<file path="src/rtl/demux_pkg.sv">
// Shared constants and types for the 1-to-8 demux / 8-to-1 mux frame path.
package demux_pkg;
  localparam int unsigned N_CH  = 8;
  localparam int unsigned SEL_W = $clog2(N_CH);

  typedef logic [N_CH-1:0]  frame_t;
  typedef logic [SEL_W-1:0] sel_t;

  localparam frame_t FULL_MASK = '1;

  function automatic frame_t onehot(input sel_t idx);
    return frame_t'(1) << idx;
  endfunction
endpackage

</file>
<file path="src/rtl/frame_out_reg.sv">
// Single-entry valid/ready holding register; data is stable while valid && !pop.
module frame_out_reg #(
  parameter int unsigned W = 8
) (
  input  logic         clk,
  input  logic         rst_n,
  input  logic         load,
  input  logic [W-1:0] load_data,
  input  logic         pop,
  output logic [W-1:0] dout,
  output logic         valid,
  output logic         free
);
  assign free = !valid || pop;

  always_ff @(posedge clk or negedge rst_n) begin
    if (!rst_n) begin
      dout  <= '0;
      valid <= 1'b0;
    end else if (load) begin
      dout  <= load_data;
      valid <= 1'b1;
    end else if (valid && pop) begin
      valid <= 1'b0;
    end
  end
endmodule

</file>
<file path="src/rtl/demux1to8_frame.sv">
// Sequential 1-to-8 demux: steers accepted samples into an 8-channel frame and
// hands completed frames to a one-deep valid/ready output register.
module demux1to8_frame
  import demux_pkg::*;
(
  input  logic             clk,
  input  logic             rst_n,
  input  logic             din,
  input  logic             din_valid,
  output logic             din_ready,
  input  logic [SEL_W-1:0] S,
  input  logic             auto_mode,
  input  logic             flush,
  output logic [N_CH-1:0]  out,
  output logic             out_valid,
  input  logic             out_ready,
  output logic             ovw_err
);
  frame_t col_buf, mask;
  sel_t   cnt;
  logic   pending;

  sel_t   idx;
  logic   accept, complete, slot_free, load;
  frame_t hit, buf_nxt, mask_nxt, load_data;

  assign din_ready = !pending;

  always_comb begin
    idx       = auto_mode ? cnt : S;
    accept    = din_valid && !pending && !flush;
    hit       = accept ? onehot(idx) : '0;
    buf_nxt   = (col_buf & ~hit) | (din ? hit : '0);
    mask_nxt  = mask | hit;
    complete  = accept && (mask_nxt == FULL_MASK);
    // A held frame and a freshly completed one are mutually exclusive, since
    // input is blocked while a frame is pending.
    load      = !flush && slot_free && (pending || complete);
    load_data = pending ? col_buf : buf_nxt;
  end

  always_ff @(posedge clk or negedge rst_n) begin
    if (!rst_n) begin
      col_buf <= '0;
      mask    <= '0;
      cnt     <= '0;
      pending <= 1'b0;
      ovw_err <= 1'b0;
    end else begin
      ovw_err <= accept && !auto_mode && mask[S];
      if (flush || load) begin
        col_buf <= '0;
        mask    <= '0;
        cnt     <= '0;
        pending <= 1'b0;
      end else if (accept) begin
        col_buf <= buf_nxt;
        mask    <= mask_nxt;
        if (auto_mode) cnt <= cnt + 1'b1;
        if (complete) pending <= 1'b1;
      end
    end
  end

  frame_out_reg #(.W(N_CH)) u_out (
    .clk       (clk),
    .rst_n     (rst_n),
    .load      (load),
    .load_data (load_data),
    .pop       (out_ready),
    .dout      (out),
    .valid     (out_valid),
    .free      (slot_free)
  );
endmodule

</file>
<file path="config.mk">
export PLATFORM = ihp-sg13g2
export DESIGN_NAME = demux1to8_frame
export DESIGN_NICKNAME = d
export VERILOG_FILES = /design/src/rtl/demux_pkg.sv /design/src/rtl/frame_out_reg.sv /design/src/rtl/demux1to8_frame.sv
export SDC_FILE = /design/constraint.sdc
export NUM_CORES = 1
export LEC_CHECK = 0
export BUFFER_PORTS_ARGS = -buffer_cell sg13g2_buf_4
export CORE_ASPECT_RATIO = 1.75
export CORE_MARGIN = 22
export CORE_UTILIZATION = 45
export CTS_CLUSTER_DIAMETER = 120
export DETAILED_ROUTE_END_ITERATION = 12
export PLACE_DENSITY_LB_ADDON = 0.15
export SETUP_SLACK_MARGIN = 0.4
export SYNTH_ARGS = -nofsm -noshare
export SYNTH_HDL_FRONTEND = slang
export SYNTH_SLANG_ARGS = --single-unit
</file>
<file path="constraint.sdc">
create_clock -name clk -period 2.88 [get_ports clk]
set_input_delay 0.864 -clock clk [delete_from_list [all_inputs] [get_ports clk]]
set_output_delay 0.864 -clock clk [all_outputs]
set_load 0.02 [all_outputs]
</file>
* After elaboration in Yosys (flattened, before gate mapping) *
Cells that the tools add are included.

cells by class
  bitwise gates (word level) = 4
  muxes and demuxes = 18
  magnitude comparators = 1
  reductions and logical operators = 21
  shifts and indexed selects = 1
  equality and inequality tests = 1
  $add $sub $neg = 1

operator list
  cell                                                         count
  2-to-1 mux 8 bit                                             7
  OR 8 bit                                                     2
  2-to-1 mux 3 bit                                             4
  bitwise AND 8 bit                                            1
  == test 8 bit (second input constant)                        1
  logical AND 1 bit                                            8
  inverter 8 bit                                               1
  nonzero test 2 bit                                           4
  left shift 1 x 3 -> 8 bit (first input constant)             1
  2-to-1 mux 1 bit                                             6
  logical NOT 1 bit                                            4
  less-than comparator 3 x 4 -> 1 bit (second input constant)  1
  AND reduction 2 bit                                          2
  adder 3 x 1 -> 3 bit (second input constant)                 1
  binary-select mux 1 bit (select 3 bit)                       1
  logical OR 1 bit                                             3

storage, ports and cells
  output and inout port bits = 11
  word-level logic and storage cells = 54
  input bits = 10
  flip-flop bits (word level) = 30

* Logic depth before layout (Yosys ltp) *
Gate-level depths: netlist (run 1).

  word-level depth = 12
  mapped depth = 9
  gate-level depth less buffers = 6

* By module *
Synthesis (run 1) repeated with hierarchy kept, for this count alone.

unflattened totals
  cell total of the unflattened synthesis = 159
  area total of the unflattened synthesis = 3010.0 um^2

modules (own cells, without submodules)
  module           area an instance (um^2)  times used  cells an instance
  demux1to8_frame  2360.5                   1           139
  frame_out_reg    649.6                    1           20

* Worst setup path before layout (run 1) *
Ideal clock, no wire load.

  kind = input to register
  from = input flush
  to = register pending
  setup time = 0.119 ns
  stages on the path = 9
  setup slack = 0.941 ns
  path buffers = 3
  data arrival time = 1.820 ns
  data required time = 2.761 ns
  path through = buf_8 -> or2_1 -> nor3_2 -> nand3_1 -> a22oi_1 -> buf_2 -> a21o_2 -> buf_8 -> and3_1

between the ends
  longest elaborated chain between the ends = 11
  elaborated cells on any way between the ends = 14
  classes of those cells = eq/ne: 1; mux: 2; bitwise: 1; reduce/logical: 10

ends and longest elaborated chain
  what                           line                                          RTL
  start, declared                demux1to8_frame.sv:13                         input logic flush,
  logical NOT 1 bit              demux1to8_frame.sv:31, demux1to8_frame.sv:38
  logical AND 1 bit              demux1to8_frame.sv:31                         accept = din_valid && !pending && !flush;
  2-to-1 mux 8 bit               demux1to8_frame.sv:32                         hit = accept ? onehot(idx) : '0;
  OR 8 bit                       demux1to8_frame.sv:34                         mask_nxt = mask | hit;
  == test 8 bit                  demux1to8_frame.sv:35                         complete = accept && (mask_nxt == FULL_MASK);
  logical AND 1 bit              demux1to8_frame.sv:35
  logical OR 1 bit               demux1to8_frame.sv:38                         load = !flush && slot_free && (pending || complete);
  logical AND 1 bit              demux1to8_frame.sv:38
  logical OR 1 bit               demux1to8_frame.sv:51                         if (flush || load) begin
  nonzero test 2 bit (no line)   n/a
  AND reduction 2 bit (no line)  n/a
  end signal, assigned           demux1to8_frame.sv:47                         pending <= 1'b0;
  end signal, assigned           demux1to8_frame.sv:55                         pending <= 1'b0;
  end signal, assigned           demux1to8_frame.sv:60                         if (complete) pending <= 1'b1;
  end, declared                  demux1to8_frame.sv:21                         logic pending;

Parallel ways exist; a longest one is shown, timed or not.
A chain may end at the register's enable or synchronous reset.

* Worst setup path in the final report (run 1) *
  from = input auto_mode
  to = register u_out.dout[3]

between the ends
  longest elaborated chain between the ends = 8
  elaborated cells on any way between the ends = 13
  classes of those cells = eq/ne: 1; shift: 1; mux: 4; bitwise: 4; reduce/logical: 3

ends and longest elaborated chain
  what                           line                   RTL
  start, declared                demux1to8_frame.sv:12  input logic auto_mode,
  2-to-1 mux 3 bit (*)           demux1to8_frame.sv:30  idx = auto_mode ? cnt : S;
  left shift 1 x 3 -> 8 bit (*)  demux_pkg.sv:12        return frame_t'(1) << idx;
  2-to-1 mux 8 bit (*)           demux1to8_frame.sv:32
  OR 8 bit                       demux1to8_frame.sv:34
  == test 8 bit                  demux1to8_frame.sv:35
  logical AND 1 bit              demux1to8_frame.sv:35
  logical OR 1 bit               demux1to8_frame.sv:38
  logical AND 1 bit              demux1to8_frame.sv:38
  end signal, assigned           frame_out_reg.sv:21    dout <= load_data;
  end, declared                  frame_out_reg.sv:10    output logic [W-1:0] dout,

Mark *: on every way between the ends. The rest lies on a longest branch, timed or not.

==> out/metrics.cfg, run 1 <==
[final_layout]
fin_nets=253
fin_area_mm2=0.00372
flow.area_growth_from_synthesis_pct=12.5
diodes=0
post_route_cells_drive_above_1_share_pct=13.6

[synthesis]
ys_warn_count=1
ys_top_cells_by_area=dfrbpq_1 (44%), nand2_1 (7.9%), nand4_1 (5.3%)
synthCells=205
post_synth.cell_area_avg_um2=16.1
synth_nets=215
ys_seq_area_share_pct=44.5
synthDominantAreaCellType=dfrbpq_1
synth.lib_cells_used.distinct=33
netlist.area_leader.share_pct=44.5
most_common_flop_cell_mapped_by_yosys=dfrbpq_1
post_synth_instance_area_mm2=0.00331
postSynthRegisterBits=30

[die]
die_width_um=109
ioPinCount=21
rows=29
die_height_um=157
design.core.area_mm2=0.00705
die_area_mm2=0.0171
tap_cells=0
initial_core_util_pct=46.9

[clock_network]
clkLatencyLatePin_ns=0.22
cts_resized=0
cts_setup_buffers=0
ctsRootBufferMaster=buf_4
total_cts_buffers=9
cts.clk_slew.worst_paths_ns=0.04
holdBufCountCts=0
cts_htree_levels=3
cts_sinks=30
clock_tree_from_tritoncts=built
clk_path_buf_depth=2

[sta]
fanout_violations=0
final-hold-violation-count=0
timing.final.max_slew_violations=0
unrepaired_setup_endpoints_after_global_routing=false
clock-skew-final_ns=0.00233
final_critical_path_required_period_ns=2.23
finalSetupViolCount=0
finalSetupTns_ns=0
relSlewSlack_pct=81.2
worst-slew-pin-transition_ns=0.471
max_freq_ghz=0.449
timing.final.crit_share_pct=77.3

[detailed_routing]
route.detailed.drc=0
drt_pass1_iterations=4
drtIter0Drc=139
detailroute.via_count=1699
wirelength_mm=6.96
wl_per_cell_um=28.6
per_cell_via_count_in_the_routed_design=6.99
postRouteAntennaNets=0

[power]
worst_ir_drop_vdd_mv=2.73
p_leak_nw=221
power_per_cell_area_mw_per_mm2=221

[placed_design]
place.port_buffers=20
routabilityCongestion=0.511
placed_cell_area_mm2=0.00358
dp_hpwl_mm=5.52

[critical_path]
cp.required_ns=2.97
path_cells=buf_4 -> buf_1 -> nand3b_1 -> o21ai_1 -> nand3_1 -> a221oi_1 -> buf_1 -> buf_1 -> a21o_1 -> nand4_1
worstSetupPathType=input port to flop
timing.critical_path.mode_cell=buf_1
cp_slowest_stage_delay_ns=0.21
start_kind=input port
crit_slowest_cell=a221oi_1
arrival_ns=2.31
worst-path-max-fanout=8
setup_crit_end_kind=flop

[global_routing]
antenna_found_initial=0
globalRoute.totalOverflow=0
globalRouteTotalUtil_pct=6.15
grt_pass1_vias=1678
wire_length_of_the_first_global_routing_pass_mm=11.1
pin_count_of_the_biggest_net_entering_global_routing=9

[run_status]
run_status=completed

[worst_hold_path]
worst_hold_path_type=flop to flop

[flow_run]
max_cap_viol_count=0

==> per-stage QoR <==
step / setup WS [ns] / power, mW / hold WS (ns) / utilization (%) / cells
6_report: 0.653 / 0.821 / 0.353 / 52.8 / 243
5_1_grt: 0.526 / 0.854 / 0.376 / 52.8 / 243
4_1_cts: 0.657 / 0.827 / 0.353 / 52.8 / 243
3_5_place_dp: 0.423 / 0.611 / 0.342 / 50.7 / 232
3_3_place_gp: 0.537 / 0.610 / 0.331 / 50.7 / 232
2_1_floorplan: 0.941 / 0.589 / 0.296 / - / 205
==> placed cells by master, fill, tap and decap left out <==
| cell | n |
|---|---|
| nor2_2 | 1 |
| nor3_2 | 1 |
| buf_1 | 20 |
| o21ai_1 | 13 |
| and4_1 | 1 |
| inv_1 | 11 |
| mux2_2 | 1 |
| mux2_1 | 9 |
| xnor2_1 | 2 |
| nand2_1 | 36 |
| nand3_1 | 5 |
| nand2b_1 | 2 |
| a21o_1 | 10 |
| a21o_2 | 1 |
| nor4_1 | 1 |
| xor2_1 | 1 |
| mux4_1 | 2 |
| buf_4 | 29 |
| nor2_1 | 7 |
| nand4_1 | 16 |
| nor3_1 | 3 |
| nand3b_1 | 1 |
| or3_1 | 1 |
| a221oi_1 | 7 |
| and2_1 | 5 |
| a22oi_1 | 4 |
| or2_1 | 2 |
| a21oi_1 | 15 |
| nor2b_1 | 4 |
| dfrbpq_1 | 30 |
| and3_1 | 2 |
==> routing by layer <==
metal   share of wire (%)  global-route usage (%)  vias to the layer above  wire length (um)
Metal4                9.0                   0.759                        0               629
Metal5                  0                       0                        -                 0
Metal2                 55                    18.0                      777              3820
Metal1                  -                       -                      836                 -
Metal3                 36                    7.59                       86              2510
==> synth_stat cells, types with 4 or more instances <==
master	count
nand2_1	36
dfrbpq_1	30
nand4_1	16
a21oi_1	15
o21ai_1	13
a21o_1	10
inv_1	9
mux2_1	9
a221oi_1	7
nor2_1	7
and2_1	5
buf_1	5
nand3_1	5
a22oi_1	4
nor2b_1	4
==> flip-flops by register name, summed over array words and instances, names as in the netlist <==
signal       flops
col_buf          8
mask             8
u_out.dout       8
cnt              3
ovw_err          1
pending          1
u_out.valid      1
==> where the power goes <==
group          switching, mW  internal, mW
logic                 0.0289        0.0216
registers            0.00299         0.553
clock network         0.0984         0.116
==> logic make-up after synthesis <==
kind of cell           after synthesis  share of synthesized area (%)
AO/OA/AOI/OAI                       50                           16.4
flip-flops                          30                           44.5
buffers and inverters               22                           6.42
AND/OR/NAND/NOR                     88                           23.6
XOR/XNOR                             3                           1.32
multiplexers                        12                           7.85
==> worst max-delay path: cells and delay by family <==
| kind | cells | cell delay (ns) |
|---|---|---|
| buf+inv | 4 | 0.61 |
| simple gates | 3 | 0.36 |
| compound gates | 3 | 0.47 |
==> cell type report <==
cell class | instances | area (um^2)
repair buffers | 40 | 435
flip-flops and latches | 30 | 1470
multi-input cells | 153 | 1620
fillers | 414 | 3330
inverters | 9 | 49.0
clock inverters | 2 | 10.9
clock buffers | 9 | 131
==> worst paths after layout <==
kind	depth (start not counted)	endpoint	slack [ns]	startpoint
min in group asynchronous	1	u_out.dout[2]	0.84	rst_n
min	2	mask[6]	0.35	mask[6]
max reg2reg	8	u_out.dout[3]	1.27	cnt[1]
max	10	u_out.dout[3]	0.65	auto_mode
max in group asynchronous	3	mask[1]	1.56	rst_n
min reg2reg	2	mask[6]	0.35	mask[6]
Power figures use the tool's default switching activity.
==> inputs of run 2 (changes only) <==
clock period = 2.05 ns   (was 2.88 ns; I/O delays follow)
==> run 2 against run 1 <==
- via count increased by 3.4%
- clock skew about the same
- setup slack got worse by 0.23 ns
- clock power increased by 40%
==> out/metrics.cfg, run 2 (synthesis gave the netlist of run 1 again) <==
[run_status]
run_status=completed

[detailed_routing]
wl_per_cell_um=26.8
postRouteAntennaNets=0
wirelength_mm=6.98
detailroute.via_count=1757
drtIter0Drc=112
drt_pass1_iterations=4
per_cell_via_count_in_the_routed_design=6.73
route.detailed.drc=0

[sta]
timing.final.crit_share_pct=79.5
finalSetupTns_ns=0
timing.final.max_slew_violations=0
relSlewSlack_pct=81.0
fanout_violations=0
unrepaired_setup_endpoints_after_global_routing=true
max_freq_ghz=0.614
final_critical_path_setup_slack_ns=0.421
final-hold-violation-count=0
clock-skew-final_ns=0.00280
finalSetupViolCount=0
final_critical_path_required_period_ns=1.63
worst-slew-pin-transition_ns=0.476

[critical_path]
cp.required_ns=2.15
timing.critical_path.buf_inv=3
crit_start=S[0]
rr_endpoint=u_out.valid
worstSetupPathType=input port to flop
path_cells=buf_16 -> nand2b_1 -> o21ai_1 -> nand3_1 -> a221oi_1 -> buf_1 -> a21o_2 -> buf_2 -> a21o_1
critical_path_cell_count=9
cp_slowest_stage_delay_ns=0.19
worst-path-max-fanout=5
ff2ff_path_depth=8
setup_crit_end_kind=flop
start_kind=input port
crit_slowest_cell=o21ai_1
timing.reg2reg.setup_slack_ns=0.66
cpLargestDelayFamily=compound AO/OA/AOI/OAI gates
timing.rr.start=cnt[1]
arrival_ns=1.73
worstSetupEndpoint=u_out.valid

[final_layout]
fin_nets=271
final_common_cell=nand2_1
diodes=0
post_route_cells_drive_above_1_share_pct=18.0
biggestRegsByFlops=col_buf x8, mask x8, u_out.dout x8
flow.area_growth_from_synthesis_pct=21.4
fin_area_mm2=0.00401
mostFrequentLayoutCells=nand2_1 (35), buf_4 (30), dfrbpq_1 (30)
finalNonFillerCells=261

[die]
design.core.area_mm2=0.00705
die_width_um=109
ioPinCount=21
die_area_mm2=0.0171
tap_cells=0
rows=29
die_height_um=157
initial_core_util_pct=46.9

[power]
worst_ir_drop_vdd_mv=3.22
internal-power_mw=0.980
share_seq_of_total_power_pct=67.2
sw_frac_of_total_pct=15.6
share_clk_of_total_power_pct=25.7
p_leak_nw=210
power_per_cell_area_mw_per_mm2=290
power.net_switching_mw=0.182
comb_power_share_pct=7.1

[global_routing]
wire_length_of_the_first_global_routing_pass_mm=10.7
grt_pass1_vias=1697
globalRouteTotalUtil_pct=5.76
pin_count_of_the_biggest_net_entering_global_routing=9
antenna_found_initial=0
globalRoute.totalOverflow=0

[clock_network]
holdBufCountCts=0
total_cts_buffers=9
clkLatencyLatePin_ns=0.22
clk_path_buf_depth=2
clock_tree_from_tritoncts=built
cts_sinks=30
cts_htree_levels=3
ctsRootBufferMaster=buf_4
cts.clk_slew.worst_paths_ns=0.04

[flow_run]
max_cap_viol_count=0

[placed_design]
dp_hpwl_mm=5.30
place.port_buffers=20
placed_cell_area_mm2=0.00360
pre_cts_slack_ns=0.0524
place_inst=233
routabilityCongestion=0.503

[worst_hold_path]
worst_hold_path_type=flop to flop
worst_hold_startpoint=mask[2]

==> run 2: cell count changes in the layout (fill, tap and decap cells not counted), sizes merged <==
cell	before	now
buf	49	67
==> run 2: worst min-delay path: cells and delay by family, from the launching register on <==
family          cells  cell delay [ns]
compound gates      1             0.07
buf+inv             1             0.05
flops               1             0.19
==> run 2: worst min path at each step <==
stage                    to  depth (start not counted)
finish              mask[2]                          2
global route        mask[6]                          2
CTS                 mask[2]                          2
detailed placement  mask[0]                          2
global placement    mask[0]                          2
floorplan           mask[6]                          2
==> run 2: power by group through the flow <==
stage	Clock, mW	Sequential (mW)	Combinational, mW
2_1_floorplan	0	0.787	0.0406
3_3_place_gp	0	0.788	0.0694
4_1_cts	0.306	0.780	0.0746
3_5_place_dp	0	0.788	0.0708
5_1_grt	0.328	0.780	0.0894
6_report	0.299	0.781	0.0828
==> run 2: area by class of cell <==
type / instances / area (um^2)
timing repair buffer: 58 / 722
multi-input combinational: 153 / 1630
clock inverter: 2 / 10.9
clock buffer: 9 / 131
inverter: 9 / 49.0
fill: 398 / 3040
sequential: 30 / 1470
==> run 2: metrics by stage <==
step	total power, mW	hold slack, ns	util [%]
detailed placement	0.859	0.339	51.1
global placement	0.858	0.340	51.1
finish	1.16	0.351	56.9
global route	1.20	0.368	56.9
CTS	1.16	0.350	54.7
floorplan	0.828	0.296	-
==> run 2: repair_timing <==
item                       CTS  global route
resized for setup           10            11
setup buffers                9             8
gates cloned                 0             0
setup endpoints to repair   22            16
pin swaps                    5            19
==> run 2: per-layer routing <==
layer	track usage, %	routed length, um	up-vias
Metal1	-	-	876
Metal2	16.9	4040	810
Metal3	7.44	2590	71
Metal4	0.234	344	0
Metal5	0	0	-
==> inputs of run 3 (changes only) <==
clock period = 1.4 ns   (was 2.05 ns; I/O delays follow)
==> run 3 against run 2 <==
- the run now ends with negative setup slack unresolved
- wire length is 13% higher
- highest routed layer unchanged
- clock-buffer cell count stayed put
- largest cell class unchanged
- clock skew is 0.0015 ns higher
- combinational power is 61% higher
- critical path type unchanged
- via count is 5.6% higher
- sequential share of layout area is 2.5 points lower
- largest power group unchanged
- flip-flop and latch count stayed put
- sequential power is 47% higher
- die area stayed put
==> out/metrics.cfg, run 3 (synthesis gave the netlist of run 1 again) <==
[clock_network]
clkLatencyLatePin_ns=0.22
ctsRootBufferMaster=buf_4
cts_htree_levels=3
cts.clk_slew.worst_paths_ns=0.04
total_cts_buffers=9
clock_tree_from_tritoncts=built
clk_path_buf_depth=2
cts_sinks=30
holdBufCountCts=0

[die]
rows=29
die_area_mm2=0.0171
ioPinCount=21
die_width_um=109
tap_cells=0
design.core.area_mm2=0.00705
initial_core_util_pct=46.9
die_height_um=157

[final_layout]
finalNonFillerCells=290
diodes=0
final_common_cell=buf_1
mostFrequentLayoutCells=buf_1 (52), nand2_1 (36), buf_4 (28)
sequential_cell_area_mm2=0.00149
flow.area_growth_from_synthesis_pct=32.4
fin_nets=300
fillers=387
multiInputGateArea_mm2=0.00165
fin_area_mm2=0.00438
biggestRegsByFlops=col_buf x8, mask x8, u_out.dout x8
post_route_cells_drive_above_1_share_pct=22.8

[global_routing]
antenna_found_initial=0
pin_count_of_the_biggest_net_entering_global_routing=9
globalRoute.totalOverflow=0
wire_length_of_the_first_global_routing_pass_mm=12.0
globalRouteTotalUtil_pct=6.63
grt_pass1_vias=1814

[power]
total_design_power_mw=1.73
power_per_cell_area_mw_per_mm2=394
sw_frac_of_total_pct=16.3
comb_power_share_pct=7.7
worst_ir_drop_vdd_mv=3.22
power.net_switching_mw=0.281
share_seq_of_total_power_pct=66.4
share_clk_of_total_power_pct=25.9
internal-power_mw=1.44
p_leak_nw=194

[worst_hold_path]
worstHoldPathCells=2
worst_hold_path_type=flop to flop

[detailed_routing]
wl_per_cell_um=27.2
wirelength_mm=7.88
per_cell_via_count_in_the_routed_design=6.40
drtIter0Drc=106
route.detailed.drc=0
drt_pass1_iterations=4
detailroute.via_count=1855
postRouteAntennaNets=0

[run_status]
run_status=complete, but fails checks
failing_checks=negative setup slack

[flow_run]
max_cap_viol_count=0

[sta]
final-hold-violation-count=0
clock-skew-final_ns=0.00428
finalSetupViolCount=20
final_critical_path_setup_slack_ns=-0.0445
worst-slew-pin-transition_ns=0.451
relSlewSlack_pct=82.0
final_critical_path_required_period_ns=1.44
max_freq_ghz=0.692
timing.final.crit_share_pct=103
unrepaired_setup_endpoints_after_global_routing=true
timing.final.max_slew_violations=0
fanout_violations=0

[placed_design]
placed_cell_area_mm2=0.00392
dp_hpwl_mm=6.09
pre_cts_slack_ns=-0.335
routabilityCongestion=0.510
place.port_buffers=20
place_inst=268

[critical_path]
arrival_ns=1.54
cp.required_ns=1.49
start_kind=input port
worstSetupPathType=input port to flop
ff2ff_path_depth=9
setup_crit_end_kind=flop
worst-path-max-fanout=8

[run 3: cell types whose count changed in the layout (fill, tap and decap cells not counted), sizes merged]
| cell | before | now |
|---|---|---|
| buf | 67 | 96 |
[run 3: critical path: stages]
cell,delay [ns]
buf_16,0.06
buf_1,0.08
o21ai_1,0.18
buf_1,0.13
a22oi_1,0.07
a22oi_1,0.14
buf_2,0.14
buf_8,0.09
nand4_1,0.14
nand4_1,0.09
[run 3: cell type report]
type,count,share of cell area (%)
flip-flops and latches,30,34.1
repair buffers,87,23.5
clock inverters,2,0.249
multi-input cells,153,37.7
inverters,9,1.41
clock buffers,9,2.99
[run 3: final timing paths]
path / start / slack [ns] / end
max reg2reg: cnt[2] / 0.03 / mask[5]
min: mask[1] / 0.35 / mask[1]
min in group asynchronous: rst_n / 0.42 / u_out.dout[6]
max in group asynchronous: rst_n / 0.70 / mask[3]
min reg2reg: mask[1] / 0.35 / mask[1]
max: auto_mode / -0.04 / u_out.dout[2]
[run 3: power by group through the flow]
stage	logic [mW]	clock network, mW	registers [mW]
global route	0.143	0.503	1.15
CTS	0.131	0.460	1.14
floorplan	0.0594	0	1.15
global placement	0.114	0	1.15
finish	0.133	0.447	1.15
detailed placement	0.120	0	1.15
[run 3: stage by stage]
step                setup TNS [ns]  hold slack, ns  utilization (%)
global placement             -5.89           0.337             55.5
detailed placement           -7.76           0.335             55.5
global route                 -1.06           0.372             62.1
floorplan                    -1.31           0.296                -
CTS                         -0.159           0.348             60.2
finish                      -0.446           0.352             62.1
[run 3: timing repair]
item	CTS	global route
setup endpoints to repair	30	39
setup buffers	3	8
gates resized for setup	19	19
pin swaps	5	11
[run 3: routing by layer]
metal,routed length (um),track usage (%)
Metal2,4530,20.5
Metal4,736,0.642
Metal3,2610,7.59
Metal5,0,0
